### config.mk
export PLATFORM = ihp-sg13g2
export DESIGN_NAME = csi2tx_sync_update_ctrl
export DESIGN_NICKNAME = d
export VERILOG_FILES = /design/src/rtl/csi2tx_sync_update_ctrl.sv
export SDC_FILE = /design/constraint.sdc
export NUM_CORES = 1
export LEC_CHECK = 0
export BUFFER_PORTS_ARGS = -buffer_cell sg13g2_buf_2
export CAP_MARGIN = 20
export CORE_MARGIN = 24
export CORE_UTILIZATION = 42
export CTS_BUF_LIST = sg13g2_buf_8
export CTS_CLUSTER_DIAMETER = 30
export DETAILED_ROUTE_END_ITERATION = 12
export MAX_ROUTING_LAYER = Metal4
export PLACE_DENSITY = 0.64
export SLEW_MARGIN = 30
export SYNTH_ARGS = -nofsm -noshare
export SYNTH_HDL_FRONTEND = slang
export SYNTH_SLANG_ARGS = --single-unit
export TNS_END_PERCENT = 5
### constraint.sdc
create_clock -name clk_src -period 1.2 [get_ports clk_src]
set_input_delay 0.24 -clock clk_src [delete_from_list [all_inputs] [get_ports clk_src]]
set_output_delay 0.24 -clock clk_src [all_outputs]
set_load 0.02 [all_outputs]
### src/rtl/csi2tx_sync_update_ctrl.sv
// ---------------------------------------------------------------------------
// csi2tx_sync_update_ctrl
//
// Source-domain launch controller that feeds a mux-based clock-domain
// synchronizer. Each accepted update is presented on sync_data together with
// a one-cycle sync_enable pulse, and sync_data is then held stable for
// GUARD_CYCLES cycles so the far side can deliver and capture it. Writes that
// land inside that window are parked in a one-deep pending slot (latest
// value wins). Every parked value that gets overwritten before launch is
// counted in a saturating counter.
//
// Parameters:
//   DATA_WIDTH   - width of the update data
//   INIT_VALUE   - reset value of sync_data; keep equal to the synchronizer's
//   GUARD_CYCLES - hold time after each pulse, legal range 1..255
//
// Ports:
//   clk_src      in   source-domain clock (only clock in this block)
//   rsta_n       in   asynchronous active-low reset
//   wr_en        in   one-cycle write strobe from the register block
//   wr_data      in   write data, sampled when wr_en=1
//   coalesce_clr in   synchronous clear of coalesce_cnt
//   sync_data    out  registered data to the synchronizer's in_data
//   sync_enable  out  registered one-cycle launch pulse
//   busy         out  high while not idle
//   pending      out  high while the pending slot holds an unlaunched value
//   coalesce_cnt out  saturating count of overwritten pending values
// ---------------------------------------------------------------------------
module csi2tx_sync_update_ctrl #(
    parameter int                    DATA_WIDTH   = 32,
    parameter logic [DATA_WIDTH-1:0] INIT_VALUE   = '0,
    parameter int                    GUARD_CYCLES = 8
) (
    input  logic                  clk_src,
    input  logic                  rsta_n,
    input  logic                  wr_en,
    input  logic [DATA_WIDTH-1:0] wr_data,
    input  logic                  coalesce_clr,
    output logic [DATA_WIDTH-1:0] sync_data,
    output logic                  sync_enable,
    output logic                  busy,
    output logic                  pending,
    output logic [7:0]            coalesce_cnt
);

    typedef enum logic [1:0] {
        IDLE   = 2'd0,
        LAUNCH = 2'd1,
        GUARD  = 2'd2
    } state_t;

    // The counter is loaded with GUARD_CYCLES-1 and runs down to 0, so the
    // GUARD state spans exactly GUARD_CYCLES cycles.
    localparam logic [7:0] GUARD_LOAD = 8'(GUARD_CYCLES - 1);

    state_t                state;
    state_t                state_nxt;
    logic [7:0]            guard_cnt;
    logic [7:0]            guard_cnt_nxt;
    logic [DATA_WIDTH-1:0] sync_data_nxt;
    logic [DATA_WIDTH-1:0] pend_data;
    logic [DATA_WIDTH-1:0] pend_data_nxt;
    logic                  pending_nxt;
    logic                  coalesce_inc;

    // Next-state logic. A launch (entry into LAUNCH) is the only place where
    // sync_data is reloaded, which keeps it frozen for the whole guard window.
    // Writes that cannot launch immediately go to the pending slot; if the
    // slot was already full, the older value is dropped and counted.
    always_comb begin
        state_nxt     = state;
        guard_cnt_nxt = guard_cnt;
        sync_data_nxt = sync_data;
        pend_data_nxt = pend_data;
        pending_nxt   = pending;
        coalesce_inc  = 1'b0;

        case (state)
            IDLE: begin
                if (wr_en) begin
                    sync_data_nxt = wr_data;
                    state_nxt     = LAUNCH;
                end
            end

            LAUNCH: begin
                state_nxt     = GUARD;
                guard_cnt_nxt = GUARD_LOAD;
                if (wr_en) begin
                    pend_data_nxt = wr_data;
                    pending_nxt   = 1'b1;
                    coalesce_inc  = pending;
                end
            end

            GUARD: begin
                if (guard_cnt == 8'd0) begin
                    // A fresh write on the last guard cycle beats the parked
                    // value; the parked value is then the one discarded.
                    if (wr_en) begin
                        sync_data_nxt = wr_data;
                        state_nxt     = LAUNCH;
                        pending_nxt   = 1'b0;
                        coalesce_inc  = pending;
                    end else if (pending) begin
                        sync_data_nxt = pend_data;
                        state_nxt     = LAUNCH;
                        pending_nxt   = 1'b0;
                    end else begin
                        state_nxt = IDLE;
                    end
                end else begin
                    guard_cnt_nxt = guard_cnt - 8'd1;
                    if (wr_en) begin
                        pend_data_nxt = wr_data;
                        pending_nxt   = 1'b1;
                        coalesce_inc  = pending;
                    end
                end
            end

            default: begin
                state_nxt = IDLE;
            end
        endcase
    end

    // State and datapath registers. sync_enable and busy are registered
    // decodes of the next state so they line up exactly with LAUNCH / non-IDLE
    // without any combinational path to the synchronizer.
    always_ff @(posedge clk_src or negedge rsta_n) begin
        if (!rsta_n) begin
            state       <= IDLE;
            guard_cnt   <= 8'd0;
            sync_data   <= INIT_VALUE;
            pend_data   <= '0;
            pending     <= 1'b0;
            sync_enable <= 1'b0;
            busy        <= 1'b0;
        end else begin
            state       <= state_nxt;
            guard_cnt   <= guard_cnt_nxt;
            sync_data   <= sync_data_nxt;
            pend_data   <= pend_data_nxt;
            pending     <= pending_nxt;
            sync_enable <= (state_nxt == LAUNCH);
            busy        <= (state_nxt != IDLE);
        end
    end

    // Coalesce counter: clear has priority over a same-cycle increment, and
    // the count sticks at 255 rather than wrapping.
    always_ff @(posedge clk_src or negedge rsta_n) begin
        if (!rsta_n) begin
            coalesce_cnt <= 8'd0;
        end else if (coalesce_clr) begin
            coalesce_cnt <= 8'd0;
        end else if (coalesce_inc && (coalesce_cnt != 8'hFF)) begin
            coalesce_cnt <= coalesce_cnt + 8'd1;
        end
    end

endmodule

---- Word level (Yosys, flattened, before mapping) ----
Index checks and enable logic that the tools add are counted.
W data, S select, Z words.
word-level totals
  register bits ........................... 85
  input port bits ......................... 36
  output and inout port bits .............. 43
  logic and storage cells ................. 50
cells by class
  add/sub/neg operators ................... 2
  equal/unequal tests ..................... 8
  muxes and demuxes ....................... 22
  reduce and logical (&&, ||, !) cells .... 10
operator list
  cell                   number
  $mux W32               6
  $pmux W32 S2           2
  $mux W8                3
  $pmux W8 S2            1
  $add A8 B1 Y8 const B  1
  $logic_not A8 Y1       1
  $ne A8 B8 Y1 const B   1
  $reduce_bool A2 Y1     4
  $sub A8 B1 Y8 const B  1
  $mux W1                6
  $ne A2 B2 Y1 const B   3
  $pmux W2 S3            1
  $eq A2 B1 Y1 const B   2
  $mux W2                2
  $reduce_and A4 Y1      1
  $ne A3 B3 Y1 const B   1
  $eq A2 B2 Y1 const B   1
  $logic_not A2 Y1       1
  $pmux W1 S2            1
  $reduce_and A2 Y1      1
  $reduce_or A2 Y1       1
  $logic_and A1 B1 Y1    1

---- Longest topological paths before layout ----
Gate-level depths: netlist of the first run.
  depth after elaboration ................. 6
  gate-level depth with buffers ........... 7
  mapped depth without buffers ............ 4

---- Least setup slack after synthesis of the first run ----
OpenSTA, ideal clock, no wires.
  kind .................................... register -> register
  from .................................... register state[0]
  to ...................................... register sync_data[23]
  library setup time ...................... 123 ps
  arrival ................................. 1020 ps
  data required time ...................... 1077 ps
  setup slack ............................. 56 ps
  stages on the path, launching flop included .. 7
  buffers on the path ..................... 2
  clock period less this slack ............ 1144 ps
  cell sequence ........................... dfrbpq_1 > buf_8 > nand2b_1 > nor2_2 > buf_8 > mux2_1 > mux2_2
on the way
  word-level cells in the longest chain between the ends .. 3
  elaborated cells on any way between the ends .. 8
  classes of those cells .................. eq/ne: 4; mux: 1; reduce/logical: 3
ends and longest elaborated chain
  what                                                   RTL line  RTL
  from (decl)                                            56        state_t state;
  from (signal assigned)                                 141       state <= state_nxt;
  $eq A2 B2 Y1 or $logic_not A2 Y1 (tied branches)       78        case (state)
  $ne A3 B3 Y1 (no source line) (tied with other cells)  -
  $reduce_and A4 Y1 (no source line)                     -
  to (signal assigned)                                   143       sync_data <= sync_data_nxt;
  to (decl)                                              39        output logic [DATA_WIDTH-1:0] sync_data,
Several ways; a longest one is shown, not always the timed one.
A chain may end at the register's enable or synchronous reset.

---- Final worst setup path of the first run ----
  from .................................... register state[0]
  to ...................................... register sync_data[22]
Same word-level chain as after synthesis.

==> impl_results.md, run 1 <==
- Clock-pin transition on the worst setup and hold timing paths: 0.03 ns
- Run status: complete, but fails checks
- CTS tree: done
- Synthesis-to-finish area growth: 15.28%
- DR vias: 4227
- Worst slew pin tran: 0.2905 ns
- Num rows: 38
- Hold WS: 0.1878 ns
- Largest net degree at the start of global routing: 17
- Min-Delay Endpoint: coalesce_cnt[6]
- Hold Fails Final Rpt: 0
- Slew headroom: 88.41%
- Worst-path cell chain: nand2b_1 > nor2_2 > buf_2 > buf_2 > mux2_1 > mux2_2
- IO buf count: 78
- Final setup violating endpoints: 0
- Clock share of power: 14.4%
- Max-fanout violation count: 1
- Worst-Skew Late Latency: 0.23 ns
- Worst flop-to-flop path startpoint: state[0]
- Initial antenna violation count: 0
- Failing checks: max-fanout violations
- Hpwl dp: 14.52 mm
- GP Congestion: 0.6098
- R2r setup slk: 0.06 ns
- Root Driver: buf_8
- Chip Width: 194.4 um
- Arrival @ worst endpoint: 1.25 ns
- R2R cell count: 6
- Part of the cycle the worst path needs: 94.92%
- H-Tree Depth: 4
- Fin util: 49.35%
- Top Ports: 79
- Post-Syn Area: 9003 um^2
- DR pass1 iterations: 4
- Fin. max-slew vios: 0
- Core area: 21030 um^2
- Syn_nets: 557
- Pwr per Cell Area: 1213 nW/um^2
- Ant. Diodes: 0
- Min-delay src: coalesce_clr
- GRT Overall Usage: 9.162%
- Worst r2r dst: sync_data[22]
- WL Metal2: 10.69 mm
- Sequential power share: 48.4%
- CP Class: reg2reg
- CP required: 1.32 ns
- Worst vdd ir: 18.66 mV
- Via-per-instance ratio: 6.328
- Combinational power share: 37.1%
- Pleak: 725.6 nW
- Commonest non-fill, non-tap cell in the layout: buf_2
- Max-cap violations: 0
- Mapped Cells: 521
- Routed Wire Length: 18.73 mm
- Crit-path max FO: 8
- CP startpoint kind: flip-flop
- Crit. End Element: flip-flop
- # Taps: 0
- Tmin final: 1.139 ns
- CTS sink cnt: 84
- DIE AREA: 37800 um^2
- First DRT Iteration DRCs: 265
- Longest Clk Path Bufs: 2
- Synthesis-stage register bit count: 84
- Overflow after GRT: 0
- Die Height: 194.4 um
- Net Sw Power: 0.003784 W
- Starting density of the core: 42.81%
- TritonCTS buffer count: 17
- Slowest stage delay, CP: 0.22 ns
- Metal4 WL: 365 um
- Crit path from: state[0]
- Post-route ant nets: 0
- Clock skew: 0.007845 ns
- Pint: 0.008800 W
- Avg Synthesized Cell Area: 17.28 um^2
- CP most frequent cell: buf_2
- Synthesis Warnings: 1
- Sw frac: 30.07%
- FILL cells: 1233
- Total Nets Final: 694
- DRC viols: 0
- Distinct cells, synth: 32
- Routed len/inst: 28.03 um
- Most frequent cells in the layout: buf_2 (104), dfrbpq_1 (82), nor2_1 (77)
- Fraction of layout cells with a size suffix above 1: 24.55%
- Sequential fraction of the synthesis area: 45.71%
- RSZ-0062 raised after global routing: yes
- Maximum operating frequency: 0.8779 GHz
- Vias in the first global route: 4377
- Slowest CP cell: dfrbpq_2
- Metal3 Routed Length: 7.672 mm
- Worst min-delay path class: in2reg
- Cells on Worst Hold Path: 2
- First-pass GRT wire length: 29.58 mm
==> per-stage QoR <==
step	instance area, um^2	setup WS, ns	total power [W]	cells	TNS (ns)
2_1_floorplan	9003	0.05646	0.009449	521	0
3_3_place_gp	9859	-0.04793	0.01056	637	-0.2298
3_5_place_dp	9859	-0.04916	0.01076	637	-0.2324
4_1_cts	10330	-0.003034	0.01261	666	-0.007572
5_1_grt	10380	-0.03983	0.01333	668	-0.2505
6_report	10380	0.06096	0.01259	668	0
==> worst max path at each step <==
| stage | to | slack, ns |
|---|---|---|
| final | sync_data[22] | 0.06 |
| after global routing | guard_cnt[5] | -0.04 |
| after CTS | sync_data[24] | -0.003 |
| after detailed placement | sync_data[12] | -0.05 |
| after global placement | sync_data[12] | -0.05 |
| after floorplan | sync_data[23] | 0.06 |
==> worst max-delay path: cells and delay by family (launching register included) <==
kind                   cells  cell delay, ns
buffers and inverters      2            0.28
multiplexers               2            0.32
flip-flops                 1            0.22
AND/OR/NAND/NOR            2            0.21
==> synth_stat cells (all sizes together) <==
library cell  count  area [um^2]
nor2             78        569.7
and2              3        27.22
nand2b            4        36.29
a21oi            42        381.0
nand3             6        54.43
dfrbpq           84         4115
a22oi             6        65.09
mux2             65         1219
nand4             3        32.66
or4               1        14.52
nor4              2        43.55
nor3              8        72.58
nor2b            35        317.5
or3               4        50.80
o21ai            46        417.3
or2              34        310.3
nand2             7        54.43
a21o              2        25.40
xor2              1        14.52
buf              48        627.8
inv               6        32.66
and4              1        14.52
a221oi           34        493.5
and3              1        12.70
==> sequential cells by signal, indices dropped and copies added (netlist names) <==
| name | count |
|---|---|
| pending | 1 |
| sync_data | 32 |
| pend_data | 32 |
| coalesce_cnt | 8 |
| state | 2 |
| busy | 1 |
| guard_cnt | 8 |
==> repair_timing <==
action / 4_1_cts / 5_1_grt
endpoints found under the hold margin: 0 / 0
setup buffers: 0 / 2
hold buffers: 0 / 0
pin swaps: 0 / 2
resized for setup: 2 / 10
setup endpoints to repair: 9 / 64
==> power groups by stage <==
stage                     Clock [W]  Sequential, W  Combinational (W)
after floorplan                   0        0.00628            0.00317
after global placement            0        0.00609            0.00447
after detailed placement          0        0.00614            0.00462
after CTS                   0.00185        0.00610            0.00466
after global routing        0.00197        0.00622            0.00514
final                       0.00182        0.00610            0.00467
==> cell type report <==
type | count | area, um^2 | share of cell area, %
Clock buffer | 17 | 401.0 | 3.864
Clock inverter | 12 | 65.32 | 0.6294
Inverter | 6 | 34.47 | 0.3322
Multi-Input combinational cell | 383 | 4233 | 40.79
Sequential cell | 84 | 4119 | 39.69
Timing Repair Buffer | 166 | 1526 | 14.70
==> cell families after synthesis <==
logic type | after synthesis | synth area share [%]
and+or+nand+nor | 187 | 17.90
AOI/OAI and AO/OA | 130 | 15.35
DFF | 84 | 45.71
muxes | 65 | 13.54
buffers and inverters | 54 | 7.336
xor gates and xnor gates | 1 | 0.1612
==> metal layers <==
metal | global-route usage (%) | share of wire, % | up-vias
Metal1 | - | - | 2195
Metal2 | 17.67 | 57 | 1944
Metal3 | 9.605 | 41 | 88
Metal4 | 0.08054 | 1.9 | 0
Metal5 | - | 0 | -
Power figures use the tool's default switching activity.
==> run 2: changes to the inputs <==
Clock period 1.2 ns to 1.4 ns, I/O delays scaled along.
==> impl_results.md, run 2 (synthesis results as in run 1) <==
- Final setup violating endpoints: 0
- Worst-path cell chain: buf_1 > buf_1 > buf_1 > o21ai_1 > a221oi_1
- Fin. max-slew vios: 0
- Worst flop-to-flop path startpoint: state[1]
- Core area: 21030 um^2
- RSZ-0062 raised after global routing: no
- CTS tree: done
- Crit-path max FO: 8
- Crit. End Element: flip-flop
- Routed len/inst: 27.60 um
- Worst vdd ir: 23.81 mV
- Min-delay src: coalesce_clr
- Worst slew pin tran: 0.2865 ns
- Largest net degree at the start of global routing: 17
- Pwr per Cell Area: 1037 nW/um^2
- Part of the cycle the worst path needs: 93.27%
- Routed Wire Length: 18.08 mm
- Total Nets Final: 681
- Fin util: 48.62%
- Slew headroom: 88.58%
- Most frequent cells in the layout: buf_2 (98), dfrbpq_1 (84), nor2_1 (77)
- Setup TNS: 0 ns
- Top Registers: pend_data x32, sync_data x32
- GP Congestion: 0.6121
- Overflow after GRT: 0
- Die Height: 194.4 um
- Slowest CP cell: dfrbpq_1
- Worst setup margin: 0.09424 ns
- First-pass GRT wire length: 28.71 mm
- IO buf count: 78
- Clock skew: 0.01080 ns
- Longest Clk Path Bufs: 2
- Tmin final: 1.306 ns
- CP startpoint kind: flip-flop
- Chip Width: 194.4 um
- Num rows: 38
- # Taps: 0
- CP Class: reg2reg
- Post-route ant nets: 0
- Via-per-instance ratio: 6.293
- Hold WS: 0.2280 ns
- Pleak: 730.7 nW
- CTS sink cnt: 84
- Power Total: 0.01060 W
- Fraction of layout cells with a size suffix above 1: 22.90%
- CP required: 1.48 ns
- Worst min-delay path class: in2reg
- GRT Overall Usage: 8.892%
- Hold Fails Final Rpt: 0
- CP most frequent cell: buf_1
- DR pass1 iterations: 4
- DIE AREA: 37800 um^2
- Slowest stage delay, CP: 0.24 ns
- Initial antenna violation count: 0
- Maximum operating frequency: 0.7658 GHz
- Arrival @ worst endpoint: 1.38 ns
- Hold_buf cts: 0
- Starting density of the core: 42.81%
- Top Ports: 79
- Max-cap violations: 0
- H-Tree Depth: 4
- DR vias: 4122
- Root Driver: buf_8
- DRC viols: 0
- Max-fanout violation count: 1
- Commonest non-fill, non-tap cell in the layout: buf_2
- Hpwl dp: 13.92 mm
- Vias in the first global route: 4331
- Failing checks: max-fanout violations
- TritonCTS buffer count: 17
- Pre-CTS WS: 0.1092 ns
- Synthesis-to-finish area growth: 13.56%
- Run status: complete, but fails checks
- Worst-Skew Late Latency: 0.24 ns
- First DRT Iteration DRCs: 253
- Crit path from: state[1]
- Ant. Diodes: 0
- Clock-pin transition on the worst setup and hold timing paths: 0.03 ns
[run 2: changes by cell type in the layout (fill, tap and decap cells not counted)]
cell,before,now
buf_2,104,98
nand2b_1,3,4
dfrbpq_2,2,0
inv_2,1,0
buf_1,50,47
nand2b_2,1,0
buf_4,7,4
inv_1,17,18
buf_8,22,21
dfrbpq_1,82,84
[run 2: worst max-delay path: cells and delay by family (launching register included)]
family | cells | cell delay, ns
compound gates | 2 | 0.24
flops | 1 | 0.24
buf+inv | 3 | 0.68
[run 2: per-layer routing]
| metal | global-route usage, % | vias up | wire (um) |
|---|---|---|---|
| Metal5 | - | - | 0 |
| Metal4 | 0 | 0 | 342 |
| Metal3 | 9.731 | 77 | 7644 |
| Metal2 | 16.71 | 1884 | 10090 |
| Metal1 | - | 2161 | - |
[run 2: path summary, 6_finish.rpt]
kind	endpoint	slack, ns	cells after the start
max reg2reg	pend_data[16]	0.09	5
min in group asynchronous	pend_data[0]	0.31	1
min	coalesce_cnt[5]	0.23	2
max in group asynchronous	sync_data[15]	0.68	3
min reg2reg	sync_data[6]	0.32	1
max	pend_data[16]	0.09	5
[run 2: repair_timing]
action / CTS / global route
gates resized for setup: 0 / 4
setup buffers: 0 / 0
endpoints found under the setup margin: 0 / 10
[run 2: cell type report]
class                      instances  area, um^2
clock inverter                    12       65.32
sequential                        84        4115
timing repair buffer             153        1383
inverter                           6       32.66
fill                            1259       10800
clock buffer                      17       401.0
multi-input combinational        383        4228
[run 2: where the power goes]
group          internal [W]  switching (W)
sequential          0.00471       0.000518
clock              0.000910       0.000657
combinational       0.00178        0.00203
total               0.00740        0.00320
[run 2: stage by stage]
step	cell area, um^2	std cells
2_1_floorplan	9003	521
3_3_place_gp	9747	626
3_5_place_dp	9747	626
4_1_cts	10210	655
5_1_grt	10220	655
6_report	10220	655
==> run 3: changes to the inputs <==
Settings changed: CORE_UTILIZATION 42 to 64, PLACE_DENSITY 0.64 to 0.92.
==> impl_results.md, run 3 (synthesis results as in run 1) <==
- Top Registers: pend_data x32, sync_data x32
- Chip Width: 166.6 um
- Part of the cycle the worst path needs: 98.17%
- Failing checks: max-fanout violations
- Sequential power share: 48.9%
- GRT Overall Usage: 13.28%
- CP startpoint kind: flip-flop
- Worst min-delay path class: in2reg
- First DRT Iteration DRCs: 460
- Pwr per Cell Area: 1050 nW/um^2
- Worst-path cell chain: buf_1 > xor2_1 > and2_1 > nand4_1 > a21oi_1
- Pre-CTS WS: 0.05985 ns
- DRC viols: 0
- Worst flop-to-flop path startpoint: state[0]
- Pleak: 285.9 nW
- DR pass1 iterations: 5
- Vias in the first global route: 4460
- DIE AREA: 27760 um^2
- First-pass GRT wire length: 30.92 mm
- H-Tree Depth: 4
- Ant. Diodes: 0
- Final Non-Filler Cells: 663
- Arrival @ worst endpoint: 1.47 ns
- Routed len/inst: 29.87 um
- Most frequent cells in the layout: buf_2 (96), dfrbpq_1 (84), nor2_1 (77)
- Slew headroom: 87.60%
- GP Congestion: 0.6334
- Hold Fails Final Rpt: 0
- Final setup violating endpoints: 0
- Maximum operating frequency: 0.7276 GHz
- # Taps: 0
- Clock-pin transition on the worst setup and hold timing paths: 0.03 ns
- Largest net degree at the start of global routing: 17
- Max-cap violations: 0
- Routed Wire Length: 19.81 mm
- RSZ-0062 raised after global routing: yes
- Worst setup margin: 0.02562 ns
- Clock skew: 0.004911 ns
- Post-placement cell count: 634
- CP required: 1.49 ns
- Fraction of layout cells with a size suffix above 1: 22.32%
- Pint: 0.007381 W
- IO buf count: 78
- Starting density of the core: 66.96%
- Post-route ant nets: 0
- Min-delay src: coalesce_clr
- DR vias: 4688
- Combinational power share: 36.5%
- R2r setup slk: 0.03 ns
- Synthesis-to-finish area growth: 13.87%
- Fin. max-slew vios: 0
- Num rows: 30
- Via-per-instance ratio: 7.071
- Commonest non-fill, non-tap cell in the layout: buf_2
- Total Nets Final: 689
- Overflow after GRT: 0
- Fin util: 76.25%
- TritonCTS buffer count: 17
- Worst r2r dst: coalesce_cnt[7]
- CP Class: reg2reg
- Max-fanout violation count: 1
- Root Driver: buf_8
- Sw frac: 31.46%
- Initial antenna violation count: 0
- Slowest CP cell: xor2_1
- Hpwl dp: 14.74 mm
- Hold_buf cts: 0
- Crit-path max FO: 8
- R2R cell count: 5
- Min-Delay Endpoint: coalesce_cnt[5]
- Top Ports: 79
- Run status: complete, but fails checks
- CTS sink cnt: 84
- Cells on Worst Hold Path: 2
- Tmin final: 1.374 ns
- Net Sw Power: 0.003388 W
- Worst slew pin tran: 0.3110 ns
- Core area: 13440 um^2
- Clock share of power: 14.6%
- Die Height: 166.6 um
- Longest Clk Path Bufs: 2
- Worst-Skew Late Latency: 0.23 ns
- CTS tree: done
- Slowest stage delay, CP: 0.29 ns
- Crit. End Element: flip-flop
- Worst vdd ir: 17.57 mV
run 3: changes by cell type in the layout (fill, tap and decap cells not counted):
cell / before / now
nand2b_2: 0 / 1
nand2b_1: 4 / 3
inv_2: 0 / 1
buf_8: 21 / 19
buf_2: 98 / 96
a21oi_2: 0 / 1
inv_1: 18 / 17
buf_1: 47 / 60
buf_4: 4 / 3
a21oi_1: 42 / 41
run 3: what timing repair did:
action,CTS,global route
setup buffers,0,0
setup endpoints to repair,0,25
resized for setup,0,5
run 3: cell type report:
| type | count | area, um^2 |
|---|---|---|
| clock buffer | 17 | 401.0 |
| clock inverter | 12 | 65.32 |
| fill | 496 | 3193 |
| inverter | 6 | 34.47 |
| multi-input combinational | 383 | 4238 |
| sequential | 84 | 4115 |
| timing repair buffer | 161 | 1397 |
run 3: power groups by stage:
stage / logic, W / clock network [W] / registers, W
finish: 0.00393 / 0.00157 / 0.00527
detailed placement: 0.00383 / 0 / 0.00529
global route: 0.00428 / 0.00169 / 0.00536
CTS: 0.00389 / 0.00158 / 0.00526
floorplan: 0.00272 / 0 / 0.00538
global placement: 0.00359 / 0 / 0.00522
run 3: how the worst max path moves through the flow:
stage | slack [ns] | start | cells after the start | end
floorplan | 0.26 | state[0] | 6 | sync_data[23]
global placement | 0.14 | guard_cnt[6] | 6 | pend_data[20]
detailed placement | 0.06 | guard_cnt[6] | 6 | pend_data[16]
CTS | 0.04 | guard_cnt[6] | 6 | pend_data[20]
global route | -0.02 | state[0] | 5 | coalesce_cnt[7]
finish | 0.03 | state[0] | 5 | coalesce_cnt[7]
run 3: per-layer routing:
layer   vias up  track usage, %  wire [um]
Metal1     2186               -          -
Metal2     2200           26.68      10480
Metal3      302           12.81       7762
Metal4        0          0.4947       1562
Metal5        -               -          0
run 3: metrics by stage:
step | area (um^2) | power, W | hold WS (ns) | TNS, ns
2_1_floorplan | 9003 | 0.008099 | 0.2840 | 0
3_3_place_gp | 9769 | 0.008808 | 0.3038 | 0
3_5_place_dp | 9769 | 0.009113 | 0.3087 | 0
4_1_cts | 10240 | 0.01073 | 0.2170 | 0
5_1_grt | 10250 | 0.01133 | 0.2186 | -0.03788
6_report | 10250 | 0.01077 | 0.2411 | 0
run 3: critical path: cells and delay by family (launching register included):
family	cells	cell delay, ns
xor+xnor	1	0.29
buf+inv	1	0.16
flops	1	0.27
compound gates	1	0.15
simple gates	2	0.36
